$ cat config.mk
export PLATFORM = asap7
export DESIGN_NAME = cook_sequencer
export DESIGN_NICKNAME = d
export VERILOG_FILES = /design/src/rtl/cook_sequencer.sv
export SDC_FILE = /design/constraint.sdc
export NUM_CORES = 1
export LEC_CHECK = 0
export BUFFER_PORTS_ARGS = -buffer_cell BUFx2_ASAP7_75t_R
export CORE_AREA = 1 1 8.9 9.1
export CORNER = WC
export CTS_CLUSTER_DIAMETER = 25
export DETAILED_ROUTE_END_ITERATION = 10
export DIE_AREA = 0 0 9.9 10.1
export PLACE_DENSITY = 0.94
export SETUP_SLACK_MARGIN = 50.0
export SYNTH_ARGS = -nofsm -noshare
export SYNTH_HDL_FRONTEND = slang
export SYNTH_SLANG_ARGS = --single-unit
$ cat constraint.sdc
# times in ps, capacitances in fF
create_clock -name clk -period 705 [get_ports clk]
set_input_delay 35.25 -clock clk [delete_from_list [all_inputs] [get_ports clk]]
set_output_delay 35.25 -clock clk [all_outputs]
set_load 0.5 [all_outputs]
$ cat src/rtl/cook_sequencer.sv
// rtl/cook_sequencer.sv - microwave cook-cycle controller: BCD countdown, power duty cycling, door interlock
// Optional end-of-cook beeper enabled by defining COOK_BEEP_EN.
module cook_sequencer #(
   parameter int BEEP_TICKS  = 3,
   parameter int DUTY_WINDOW = 10
) (
   input  logic        clk,
   input  logic        resetn,
   input  logic        tick_1hz,
   input  logic        startn,
   input  logic        stopn,
   input  logic        clearn,
   input  logic        door_closed,
   input  logic        load,
   input  logic [15:0] time_in,
   input  logic [3:0]  power_level,
   output logic        magnetron_on,
   output logic [15:0] time_left,
   output logic [2:0]  state,
   output logic        beep
);

   typedef enum logic [2:0] {
      S_IDLE   = 3'd0,
      S_ARMED  = 3'd1,
      S_COOK   = 3'd2,
      S_PAUSED = 3'd3,
      S_DONE   = 3'd4
   } state_t;

   state_t      cur, nxt;
   logic [15:0] time_nx;
   logic [7:0]  duty, duty_nx, duty_inc;
   logic        on_reg, on_nx;
   logic        startn_q;
   logic        start_evt;
   logic [15:0] load_val;
   logic [3:0]  eff_power;

   // Seconds above 5x saturate the whole seconds field; any other non-BCD digit saturates to 9.
   function automatic logic [15:0] clamp_time(input logic [15:0] t);
      logic [3:0] m1, m0, s1, s0;
      m1 = (t[15:12] > 4'd9) ? 4'd9 : t[15:12];
      m0 = (t[11:8]  > 4'd9) ? 4'd9 : t[11:8];
      if (t[7:4] > 4'd5) begin
         s1 = 4'd5;
         s0 = 4'd9;
      end else begin
         s1 = t[7:4];
         s0 = (t[3:0] > 4'd9) ? 4'd9 : t[3:0];
      end
      return {m1, m0, s1, s0};
   endfunction

   function automatic logic [15:0] bcd_dec(input logic [15:0] t);
      logic [15:0] r;
      r = t;
      if (t[3:0] != 4'd0) begin
         r[3:0] = t[3:0] - 4'd1;
      end else if (t[7:4] != 4'd0) begin
         r[7:4] = t[7:4] - 4'd1;
         r[3:0] = 4'd9;
      end else begin
         r[7:0] = 8'h59;
         if (t[11:8] != 4'd0) begin
            r[11:8] = t[11:8] - 4'd1;
         end else begin
            r[15:12] = t[15:12] - 4'd1;
            r[11:8]  = 4'd9;
         end
      end
      return r;
   endfunction

   assign start_evt = startn_q & ~startn;
   assign load_val  = clamp_time(time_in);
   assign eff_power = (power_level == 4'd0 || power_level > 4'd10) ? 4'd10 : power_level;
   assign duty_inc  = (duty == 8'(DUTY_WINDOW - 1)) ? 8'd0 : duty + 8'd1;

`ifdef COOK_BEEP_EN
   logic       beep_r, beep_nx;
   logic [7:0] bcnt, bcnt_nx;
   assign beep = beep_r;
`else
   assign beep = 1'b0;
`endif

   always_comb begin
      nxt     = cur;
      time_nx = time_left;
      duty_nx = duty;
`ifdef COOK_BEEP_EN
      beep_nx = beep_r;
      bcnt_nx = bcnt;
`endif
      case (cur)
         S_IDLE: begin
            if (!clearn) begin
               time_nx = 16'h0000;
            end else if (load) begin
               time_nx = load_val;
               nxt     = (load_val != 16'h0000) ? S_ARMED : S_IDLE;
            end
         end
         S_ARMED: begin
            if (!clearn) begin
               nxt     = S_IDLE;
               time_nx = 16'h0000;
            end else if (start_evt && door_closed) begin
               nxt     = S_COOK;
               duty_nx = 8'd0;
            end else if (load) begin
               time_nx = load_val;
               nxt     = (load_val != 16'h0000) ? S_ARMED : S_IDLE;
            end
         end
         S_COOK: begin
            if (!door_closed) begin
               nxt = S_PAUSED;
            end else if (!clearn) begin
               nxt     = S_IDLE;
               time_nx = 16'h0000;
            end else if (!stopn) begin
               nxt = S_PAUSED;
            end else if (tick_1hz) begin
               time_nx = bcd_dec(time_left);
               duty_nx = duty_inc;
               if (time_left == 16'h0001) begin
                  nxt = S_DONE;
`ifdef COOK_BEEP_EN
                  beep_nx = 1'b1;
                  bcnt_nx = 8'd0;
`endif
               end
            end
         end
         S_PAUSED: begin
            if (!clearn || !stopn) begin
               nxt     = S_IDLE;
               time_nx = 16'h0000;
            end else if (start_evt && door_closed) begin
               nxt = S_COOK;
            end else if (load) begin
               time_nx = load_val;
               nxt     = (load_val != 16'h0000) ? S_ARMED : S_IDLE;
            end
         end
         S_DONE: begin
`ifdef COOK_BEEP_EN
            if (!door_closed || !clearn || !stopn) begin
               nxt     = S_IDLE;
               beep_nx = 1'b0;
            end else if (tick_1hz) begin
               if (bcnt == 8'(BEEP_TICKS - 1)) begin
                  nxt     = S_IDLE;
                  beep_nx = 1'b0;
               end else begin
                  bcnt_nx = bcnt + 8'd1;
               end
            end
`else
            nxt = S_IDLE;
`endif
         end
         default: nxt = S_IDLE;
      endcase
      on_nx = (nxt == S_COOK) && (duty_nx < {4'd0, eff_power});
   end

   always_ff @(posedge clk) begin
      if (!resetn) begin
         cur       <= S_IDLE;
         time_left <= 16'h0000;
         duty      <= 8'd0;
         on_reg    <= 1'b0;
         startn_q  <= 1'b1;
`ifdef COOK_BEEP_EN
         beep_r    <= 1'b0;
         bcnt      <= 8'd0;
`endif
      end else begin
         cur       <= nxt;
         time_left <= time_nx;
         duty      <= duty_nx;
         on_reg    <= on_nx;
         startn_q  <= startn;
`ifdef COOK_BEEP_EN
         beep_r    <= beep_nx;
         bcnt      <= bcnt_nx;
`endif
      end
   end

   // Door gating stays combinational so an opening door cuts the magnetron immediately.
   assign magnetron_on = on_reg & door_closed;
   assign state        = cur;

endmodule

# [Yosys cells after proc, flatten, opt, wreduce, memory -nomap -nowiden]
# Cells that the tools add are included.
[word_totals] reg_bits=29 latch_bits=0 ram_bits=0 rom_bits=0 in_bits=28 out_inout_bits=21 elab_cells=93 mem_count=0
[classes] addsub=5 n_mul=0 div=0 magnitude_cmp=6 eq_ne=12 shift=0 n_mux=42 bitwise_logic=3 reduce_logical=17
[ops] operator="2-to-1 mux 16 bit" n=9
[ops] operator="2-to-1 mux 8 bit" n=9
[ops] operator="case mux 16 bit (4 select lines)" n=1
[ops] operator="2-to-1 mux 4 bit" n=9
[ops] operator="2-to-1 mux 3 bit" n=10
[ops] operator="== test 16 x 1 -> 1 bit (second input constant)" n=1
[ops] operator="> comparator 4 bit (second input constant)" n=4
[ops] operator="case mux 8 bit (2 select lines)" n=1
[ops] operator="nonzero test 16 bit" n=1
[ops] operator="nonzero test 4 bit" n=4
[ops] operator="subtractor 4 x 1 -> 4 bit (second input constant)" n=4
[ops] operator="inequality test 3 bit (second input constant)" n=5
[ops] operator="2-to-1 mux 12 bit" n=1
[ops] operator="case mux 3 bit (4 select lines)" n=1
[ops] operator="== test 3 x 2 -> 1 bit (second input constant)" n=3
[ops] operator="adder 8 x 1 -> 8 bit (second input constant)" n=1
[ops] operator="== test 8 x 4 -> 1 bit (second input constant)" n=1
[ops] operator="less-than comparator 8 x 4 -> 1 bit" n=1
[ops] operator="AND reduction 7 bit" n=1
[ops] operator="AND reduction 6 bit" n=1
[ops] operator="AND reduction 5 bit" n=1
[ops] operator="> comparator 4 x 3 -> 1 bit (second input constant)" n=1
[ops] operator="logical NOT 4 bit" n=1
[ops] operator="AND reduction 4 bit" n=1
[ops] operator="9 further kinds" n=13

# [Longest topological paths before layout]
# Gate-level depths: netlist (run 1).
[logic_depth] ltp_word=11 depth_mapped=10 depth_no_buf=7

# [Worst setup path before layout (run 1)]
# No wires, ideal clock.
[synth_path] path_type="flip-flop to flip-flop" from="reg cur[1] (netlist: state[1])" to="reg time_left[12]" setup_time_ps=8.5 t_arrival_ps=449.1 required_time_ps=696.5 setup_slack_ps=247.5 path_stages_with_launch=10 synth_period_minus_slack_ps=457.5 cell_sequence="DFFHQNx1 -> BUFx6f -> NAND2x2 -> AO21x2 -> OAI21x1 -> AND2x4 -> OA211x2 -> AO221x1 -> AO32x1 -> BUFx2"
[synth_between] elab_chain_len=3
[synth_rtl] item="start: declaration" line="31" text="state_t cur, nxt;"
[synth_rtl] item="start signal: assignment" line="182" text="cur <= nxt;"
[synth_rtl] item="== test 3 x 2 -> 1 bit (tied with other cells)" line="96" text="case (cur)"
[synth_rtl] item="inequality test 3 bit (no line) (tied with other cells)"
[synth_rtl] item="AND reduction 7 bit (no line)"
[synth_rtl] item="end signal: assignment" line="183" text="time_left <= time_nx;"
[synth_rtl] item="end: declaration" line="18" text="output logic [15:0] time_left,"
# Several ways; a longest one is shown, not always the timed one.
# A chain may end at the register's enable or synchronous reset.

# [Final worst setup path (run 1)]
[layout_path] from="reg cur[1] (netlist: state[1])" to="reg time_left[1]"
[layout_between] elab_chain_len=3
[layout_rtl] item="== test 3 x 2 -> 1 bit (tied with other cells)" line="96"
[layout_rtl] item="inequality test 3 bit (no line) (tied with other cells)"
[layout_rtl] item="AND reduction 4 bit (no line)"
# Several ways; a longest one is shown, not always the timed one.

==> results of run 1 <==
-- path summary, 6_finish.rpt --
path                                   start  depth (start not counted)  slack [ps]            to
worst min-delay path                  startn                          4          18      startn_q
worst max-delay path                state[1]                          7         113  time_left[1]
worst min register to register  time_left[7]                          2          98  time_left[7]
worst max register to register      state[1]                          7         113  time_left[1]
-- logic make-up (layout without fill, tap and decap cells) --
kind of cell,count (synthesis),after routing,share of synthesized area [%]
simple gates,121,121,32.4
compound gates,102,102,31.8
buf+inv,62,96,11.0
flops,29,29,23.4
xor+xnor,2,2,0.886
fa+ha+maj,1,1,0.362
other cells,1,1,0.121
-- layout make-up --
| class | instances | area (um2) |
|---|---|---|
| tap | 58 | 1.69 |
| clock inverter | 1 | 0.0729 |
| timing repair buffer | 49 | 3.57 |
| clock buffer | 7 | 0.554 |
| inverter | 39 | 1.75 |
| fill | 320 | 21.5 |
| multi-input combinational | 226 | 23.7 |
| tie | 1 | 0.0437 |
| sequential | 29 | 8.46 |
-- through the flow --
| stage | setup slack, ps | util, % | total power [mW] | hold WS [ps] | cell area [um2] |
|---|---|---|---|---|---|
| floorplan | 247 | - | 0.0603 | 41.7 | 36.2 |
| global placement | 142 | 63.9 | 0.0647 | 82.4 | 39.1 |
| detailed placement | 132 | 63.9 | 0.0649 | 82.0 | 39.1 |
| CTS | 123 | 65.0 | 0.0871 | 18.7 | 39.8 |
| global route | 95.8 | 65.0 | 0.0893 | 16.7 | 39.8 |
| finish | 113 | 65.0 | 0.0872 | 18.3 | 39.8 |
-- worst min-delay path: cells and delay by family --
family        cells  cell delay [ps]
simple gates      1               16
buf+inv           3               71
-- placed cells by master, fill, tap and decap left out, types with 2 or more instances in the layout --
cell      netlist  final
NAND2x1        15     15
AND4x2          4      4
AND3x1         27     27
AND5x2          2      2
XNOR2x2         2      2
DFFHQNx1       29     29
NOR2x1         22     22
OAI22x1         3      3
OR3x1          12     12
INVx3           1      2
AND5x1          3      3
NAND2x2         2      2
AND4x1          5      5
AO221x1         4      4
AO21x1         25     25
AOI21x1         4      4
OA21x2         21     21
AO22x1          4      4
BUFx2          12     55
OR2x2           4      4
AO21x2          2      2
AO32x1         15     15
AO33x2          3      3
OR4x1           3      3
AOI211x1        2      2
INVx1          37     37
OAI21x1        10     10
OA211x2         5      5
AND2x2         17     17
OR5x1           2      2
-- per-layer routing --
metal  routed length [um]  part of all wire, %
M2                    287                   35
M3                    388                   47
M4                    119                   14
M5                     26                  3.2
M6                      0                    0
M7                      0                    0
-- power breakdown --
group | leakage (nW) | internal (mW) | switching, mW | total, mW
sequential | 75.1 | 0.0395 | 0.00154 | 0.0411
clock | 8.60 | 0.00920 | 0.0142 | 0.0234
combinational | 436 | 0.0108 | 0.0114 | 0.0227
total | 520 | 0.0595 | 0.0271 | 0.0872
==> flow_metrics.py, run 1 <==
metrics = {
    "grt": {
        "grtUsagem3_pct": 19.8,
        "grt_max_degree": 26,
        "grt_overflow": 0,
        "grt_pass1_vias": 2923,
        "grt_first_pass_wirelength_um": 1330,
        "grt.busiest_layer": "M2",
        "grtUsagem4_pct": 3.08,
        "gr-usage-m2_pct": 23.4,
        "grt_use_total_pct": 10.2,
    },
    "logic_synthesis": {
        "synth_top_area_cell": "DFFHQNx1",
        "syn_inst": 318,
        "synth-async-reset-ratio_pct": 0,
        "ys_seq_area_share_pct": 23.4,
        "ys.flop_type": "DFFHQNx1",
        "yosys_warnings": 1,
        "ys_seq_elements": 29,
        "synth_common_cells": "INVx1 (37), DFFHQNx1 (29), AND3x1 (27)",
        "synthMostInstantiatedCell": "INVx1",
        "post_synth.cell_area_avg_um2": 0.114,
        "synth_area_um2": 36.2,
        "syn_nets": 346,
        "synth_area_leaders": "DFFHQNx1 (23%), AND3x1 (6.5%), AO21x1 (6.0%)",
        "netlist.area_leader.share_pct": 23.4,
        "ys_types": 44,
    },
    "placement": {
        "io_buffers": 47,
        "place_congestion": 0.619,
        "dp.final_hpwl_um": 627,
        "placedCellCount": 401,
    },
    "layout": {
        "largest_reg_flops": 16,
        "nNetsFinal": 379,
        "regMostFlops": "time_left",
        "layout-drive-gt1-share_pct": 36.1,
        "instances_no_fill": 410,
        "synthToLayoutAreaGrowth_pct": 10.1,
        "insertedDiodeCount": 0,
    },
    "worst_setup_path": {
        "path_delay_family": "compound AO/OA/AOI/OAI gates",
        "cpPeakStageDelay_ps": 163,
        "critPathKind": "reg2reg",
        "worst-path-buf-inv": 0,
        "arrival_ps": 647,
        "cp.required_ps": 760,
        "cp-start-kind": "flip-flop",
        "crit_path_end_kind": "flip-flop",
        "worst-path-max-fanout": 13,
        "slowest_stage": "DFFHQNx1",
        "cpMostUsedCell": "OAI21x1",
        "path_cells": "NOR2x1 > OR3x1 > OAI21x1 > AOI211x1 > OAI21x1 > AO22x1 > AND2x2",
    },
    "floorplanning": {
        "coreArea_um2": 61.3,
        "rows": 29,
        "start_util_pct": 59.0,
        "dieArea_um2": 100,
        "io_pins": 49,
        "die_x_um": 9.90,
        "die_h_um": 10.1,
    },
    "cts": {
        "cts_setup_buffers": 0,
        "clk_pin_slew_worst_paths_ps": 49,
        "cts_buffers": 5,
        "cts_buffer_depth": 2,
        "cts.sinks": 29,
        "htree_levels": 2,
        "cts_resized": 0,
        "cts_tree": "done",
        "clk_latency_ps": 76,
        "clock-root-buffer": "BUFx2",
        "cts_hold_buf": 1,
    },
    "sta": {
        "period_minus_slack_ps": 592,
        "setup_tns_ps": 0,
        "hold_viol": 0,
        "maxSlewHeadroom_pct": 42.2,
        "setup-violations-final": 0,
        "worst_pin_slew_ps": 185,
        "finClkSkew_ps": 7.12,
        "fmax_mhz": 1690,
        "grt_setup_unrepaired": "no",
        "slew_viol_final": 0,
        "period_share_pct": 84.0,
    },
    "power_and_ir_drop": {
        "power_density_nw_per_um2": 2190,
        "p_leak_nw": 520,
        "peakVddDrop_mv": 0.682,
    },
    "detailed_routing": {
        "wirelength_um": 822,
        "dr.pass1.iters": 4,
        "drtIter0Drc": 51,
        "drc": 0,
        "final_antenna_net_count": 0,
        "routedWlPerCell_um": 2.00,
        "drt-vias-per-instance": 7.92,
        "vias": 3247,
    },
    "outcome": {
        "status": "completed",
    },
    "job": {
        "cap_violations": 0,
    },
    "min_path": {
        "min_path_type": "in2reg",
    },
}
No activity file was read; power rests on OpenSTA's default activity.
==> run 2: changes to the inputs <==
Settings changed: CORE_AREA 1 1 8.9 9.1 to 1 1 9.1 9.3, DIE_AREA 0 0 9.9 10.1 to 0 0 10.1 10.3, PLACE_DENSITY 0.94 to 0.91.
Clock period 705 ps to 550 ps, I/O delays scaled along.
==> flow_metrics.py, run 2 (same netlist as run 1, synthesis figures left out) <==
metrics = {
    "outcome": {
        "status": "completed",
    },
    "floorplanning": {
        "start_util_pct": 55.5,
        "io_pins": 49,
        "coreArea_um2": 65.2,
        "die_h_um": 10.3,
        "rows": 30,
        "die_x_um": 10.1,
        "dieArea_um2": 104,
    },
    "sta": {
        "finClkSkew_ps": 9.79,
        "fmax_mhz": 2040,
        "period_minus_slack_ps": 490,
        "setup-violations-final": 0,
        "hold_viol": 0,
        "period_share_pct": 89.2,
        "maxSlewHeadroom_pct": 52.2,
        "grt_setup_unrepaired": "no",
        "slew_viol_final": 0,
        "setup_tns_ps": 0,
        "worst_pin_slew_ps": 153,
    },
    "worst_setup_path": {
        "crit_path_end_kind": "flip-flop",
        "crit_start": "state[1]",
        "cp-start-kind": "flip-flop",
        "arrival_ps": 546,
        "reg2reg_from": "state[1]",
        "worst-path-max-fanout": 7,
        "critPathKind": "reg2reg",
        "cp.required_ps": 605,
    },
    "detailed_routing": {
        "drc": 0,
        "drt-vias-per-instance": 7.68,
        "routedWlPerCell_um": 1.95,
        "vias": 3212,
        "wirelength_um": 814,
        "drtIter0Drc": 121,
        "dr.pass1.iters": 3,
        "final_antenna_net_count": 0,
    },
    "layout": {
        "regArea_um2": 8.47,
        "largest_reg_flops": 16,
        "nNetsFinal": 386,
        "multiInputGateArea_um2": 23.7,
        "most-common-layout-cells": "BUFx2 (60), INVx1 (37), DFFHQNx1 (28), AND3x1 (27), AO21x1 (25)",
        "mostFrequentLayoutCell": "BUFx2",
        "fillers": 351,
        "layout-drive-gt1-share_pct": 37.4,
        "synthToLayoutAreaGrowth_pct": 11.7,
        "insertedDiodeCount": 0,
        "fin_area_um2": 40.4,
        "regMostFlops": "time_left",
    },
    "power_and_ir_drop": {
        "power_density_nw_per_um2": 2730,
        "peakVddDrop_mv": 0.666,
        "p_leak_nw": 532,
    },
    "cts": {
        "htree_levels": 2,
        "cts_buffer_depth": 2,
        "cts_buffers": 5,
        "cts.sinks": 29,
        "cts_tree": "done",
        "clock-root-buffer": "BUFx2",
        "clk_pin_slew_worst_paths_ps": 48,
        "clk_latency_ps": 77,
    },
    "grt": {
        "grt_first_pass_wirelength_um": 1300,
        "grt_use_total_pct": 9.52,
        "grt_max_degree": 26,
        "grt_pass1_vias": 2815,
        "grt_overflow": 0,
    },
    "placement": {
        "place_congestion": 0.629,
        "io_buffers": 47,
        "dp.final_hpwl_um": 624,
        "place_area_um2": 39.6,
    },
    "min_path": {
        "hp-start": "resetn",
        "min_path_type": "in2reg",
    },
    "job": {
        "cap_violations": 0,
    },
}
run 2: cell count changes in the layout (fill, tap and decap cells not counted), sizes merged:
cell  previous run  this run
BUF             56        63
INV             40        39
run 2: final timing paths:
check	endpoint	cells past startpoint	slack, ps
max	on_reg	6	60
min	startn_q	2	9
max reg2reg	on_reg	6	60
min reg2reg	time_left[7]	2	96
run 2: critical path, cell delays in order, from the launching register on:
cell and delay (ps):
DFFHQNx1 121, INVx2 35, AND3x1 76, AND5x1 79, OA21x2 42, AND5x1 62
AND4x2 52
run 2: routing by layer:
| layer | global-route usage [%] | wire length [um] |
|---|---|---|
| M2 | 22.8 | 294 |
| M3 | 17.6 | 371 |
| M4 | 2.75 | 113 |
| M5 | 3.42 | 34 |
| M6 | 0 | 0 |
| M7 | 0 | 0 |
run 2: cell type report:
| cell class | instances | share of cell area (%) |
|---|---|---|
| repair buffers | 56 | 10.3 |
| flip-flops and latches | 29 | 20.9 |
| tie cells | 1 | 0.108 |
| well taps | 60 | 4.33 |
| clock buffers | 7 | 1.37 |
| inverters | 39 | 4.33 |
| multi-input cells | 226 | 58.6 |
run 2: power breakdown:
group	switching [mW]	internal [mW]
sequential	0.00172	0.0507
combinational	0.0150	0.0144
clock	0.0168	0.0112
total	0.0335	0.0762
run 2: timing repair:
action                                  CTS  global route
endpoints found under the hold margin     1             0
hold buffers                              1             0
resized for setup                         1             0
setup buffers                             0             2
endpoints found under the setup margin    3             3
run 2: stage by stage:
step	hold slack (ps)	worst slack, ps	power [mW]	util (%)	std cells
floorplan	34.0	92.5	0.0771	-	318
global placement	74.0	58.4	0.0831	60.7	408
detailed placement	75.7	45.2	0.0833	60.7	408
CTS	9.70	59.6	0.109	61.7	416
global route	7.11	53.9	0.113	62.1	418
finish	9.36	59.6	0.110	62.1	418
==> run 3: changes to the inputs <==
Settings changed: CORE_AREA 1 1 9.1 9.3 to 1 1 9.5 9.7, DIE_AREA 0 0 10.1 10.3 to 0 0 10.5 10.7, PLACE_DENSITY 0.91 to 0.87.
Clock period 550 ps to 430 ps, I/O delays scaled along.
==> flow_metrics.py, run 3 (same netlist as run 1, synthesis figures left out) <==
metrics = {
    "outcome": {
        "status": "finished with violations",
        "violations": "negative setup slack",
    },
    "grt": {
        "grt_first_pass_wirelength_um": 1500,
        "grt_use_total_pct": 10.3,
        "grt_max_degree": 26,
        "grt_overflow": 0,
        "grt_pass1_vias": 3388,
    },
    "floorplanning": {
        "coreArea_um2": 70.5,
        "die_x_um": 10.5,
        "rows": 31,
        "die_h_um": 10.7,
        "start_util_pct": 51.3,
        "io_pins": 49,
        "dieArea_um2": 112,
    },
    "min_path": {
        "min_path_type": "in2reg",
        "hp-start": "time_in[12]",
    },
    "power_and_ir_drop": {
        "power_density_nw_per_um2": 3400,
        "power.switching_mw": 0.0468,
        "clock_power_share_pct": 29.1,
        "internal_power_mw": 0.111,
        "power.share.sequential_pct": 41.6,
        "p_leak_nw": 676,
        "peakVddDrop_mv": 1.27,
        "comb_power_share_pct": 29.4,
        "switching_share_pct": 29.5,
    },
    "layout": {
        "finalCoreUtilization_pct": 66.2,
        "instances_no_fill": 486,
        "regMostFlops": "time_left",
        "mostFrequentLayoutCell": "BUFx2",
        "largest_reg_flops": 16,
        "synthToLayoutAreaGrowth_pct": 29.0,
        "insertedDiodeCount": 0,
        "layout-drive-gt1-share_pct": 50.0,
        "most-common-layout-cells": "BUFx2 (104), INVx1 (37), DFFHQNx1 (29), AND3x1 (24), AO21x1 (24)",
        "fillers": 341,
        "nNetsFinal": 451,
    },
    "placement": {
        "dp.final_hpwl_um": 729,
        "io_buffers": 47,
        "placedCellCount": 464,
        "place_congestion": 0.611,
    },
    "detailed_routing": {
        "vias": 3629,
        "m4_length_um": 135,
        "drc": 0,
        "dr.pass1.iters": 4,
        "routedWlPerCell_um": 2.00,
        "wl_m3_um": 473,
        "final_antenna_net_count": 0,
        "drtIter0Drc": 109,
        "drt-vias-per-instance": 7.47,
        "wirelength_um": 972,
        "m2_length_um": 325,
    },
    "cts": {
        "clock-root-buffer": "BUFx2",
        "htree_levels": 2,
        "cts_buffers": 5,
        "clk_latency_ps": 76,
        "cts.sinks": 29,
        "clk_pin_slew_worst_paths_ps": 48,
        "cts_buffer_depth": 2,
        "cts_tree": "done",
    },
    "worst_setup_path": {
        "worstRegToRegCells": 8,
        "r2r_slack_ps": -19,
        "cp-start-kind": "flip-flop",
        "arrival_ps": 525,
        "critPathKind": "reg2reg",
        "r2r-end": "time_left[12]",
        "reg2reg_from": "state[1]",
        "cp.required_ps": 506,
        "worst-path-max-fanout": 7,
        "crit_start": "state[1]",
        "cp-endpoint": "time_left[12]",
        "crit_path_end_kind": "flip-flop",
    },
    "sta": {
        "worst_pin_slew_ps": 144,
        "maxSlewHeadroom_pct": 55.0,
        "slew_viol_final": 0,
        "layout_setup_ws_ps": -19.2,
        "fmax_mhz": 2230,
        "finClkSkew_ps": 7.96,
        "period_share_pct": 104,
        "grt_setup_unrepaired": "yes",
        "period_minus_slack_ps": 449,
        "setup-violations-final": 11,
        "hold-worst-slack_ps": 7.11,
        "hold_viol": 0,
    },
    "job": {
        "cap_violations": 0,
    },
}
## run 3: final cells by class
cell class	count	area (um2)	share of cell area, %
timing repair buffer	121	9.55	20.5
clock buffer	8	0.802	1.72
inverter	39	1.75	3.75
tap	62	1.81	3.87
sequential	29	8.46	18.1
multi-input combinational	226	24.3	52.0
tie	1	0.0437	0.0937
## run 3: worst max-delay path: stages (launching register included)
cell      delay [ps]
DFFHQNx1         119
BUFx3             51
NAND2x2           18
AO21x2            36
OAI21x1           32
AND2x4            44
OA211x2           57
AO221x1           47
AO32x1            45
## run 3: per-stage QoR
step,setup slack (ps),TNS [ps],power [mW],instance area (um2)
final,-19.2,-128,0.159,46.7
after global routing,-27.9,-242,0.163,46.7
after CTS,-13.5,-51.9,0.157,46.2
after detailed placement,-12.4,-33.0,0.111,44.2
after global placement,-4.88,-4.88,0.111,44.2
after floorplan,-25.1,-143,0.0987,36.5
## run 3: worst min path at each step
stage               endpoint  cells past startpoint  slack [ps]
2_1_floorplan       state[1]                      1          28
3_3_place_gp        startn_q                      3          68
3_5_place_dp        startn_q                      3          70
4_1_cts        time_left[12]                      3           7
5_1_grt        time_left[12]                      3           3
6_report       time_left[12]                      3           7
## run 3: layer usage
layer,track usage [%],vias to the layer above,part of all wire [%]
M7,0,-,0
M6,0,0,0
M5,3.02,0,3.9
M4,2.60,42,14
M3,21.8,335,49
M2,22.3,1897,33
M1,-,1355,-
## run 3: power groups by stage
stage / clock, mW / combinational (mW) / sequential [mW]
2_1_floorplan: 0 / 0.0298 / 0.0689
3_3_place_gp: 0 / 0.0423 / 0.0686
3_5_place_dp: 0 / 0.0427 / 0.0687
4_1_cts: 0.0460 / 0.0451 / 0.0660
5_1_grt: 0.0485 / 0.0481 / 0.0661
6_report: 0.0461 / 0.0466 / 0.0660
## run 3: timing repair
action / CTS / global route
pin swaps: 17 / 10
hold buffers: 1 / 0
endpoints found under the setup margin: 22 / 23
endpoints found under the hold margin: 1 / 0
setup buffers: 9 / 4
resized for setup: 19 / 8
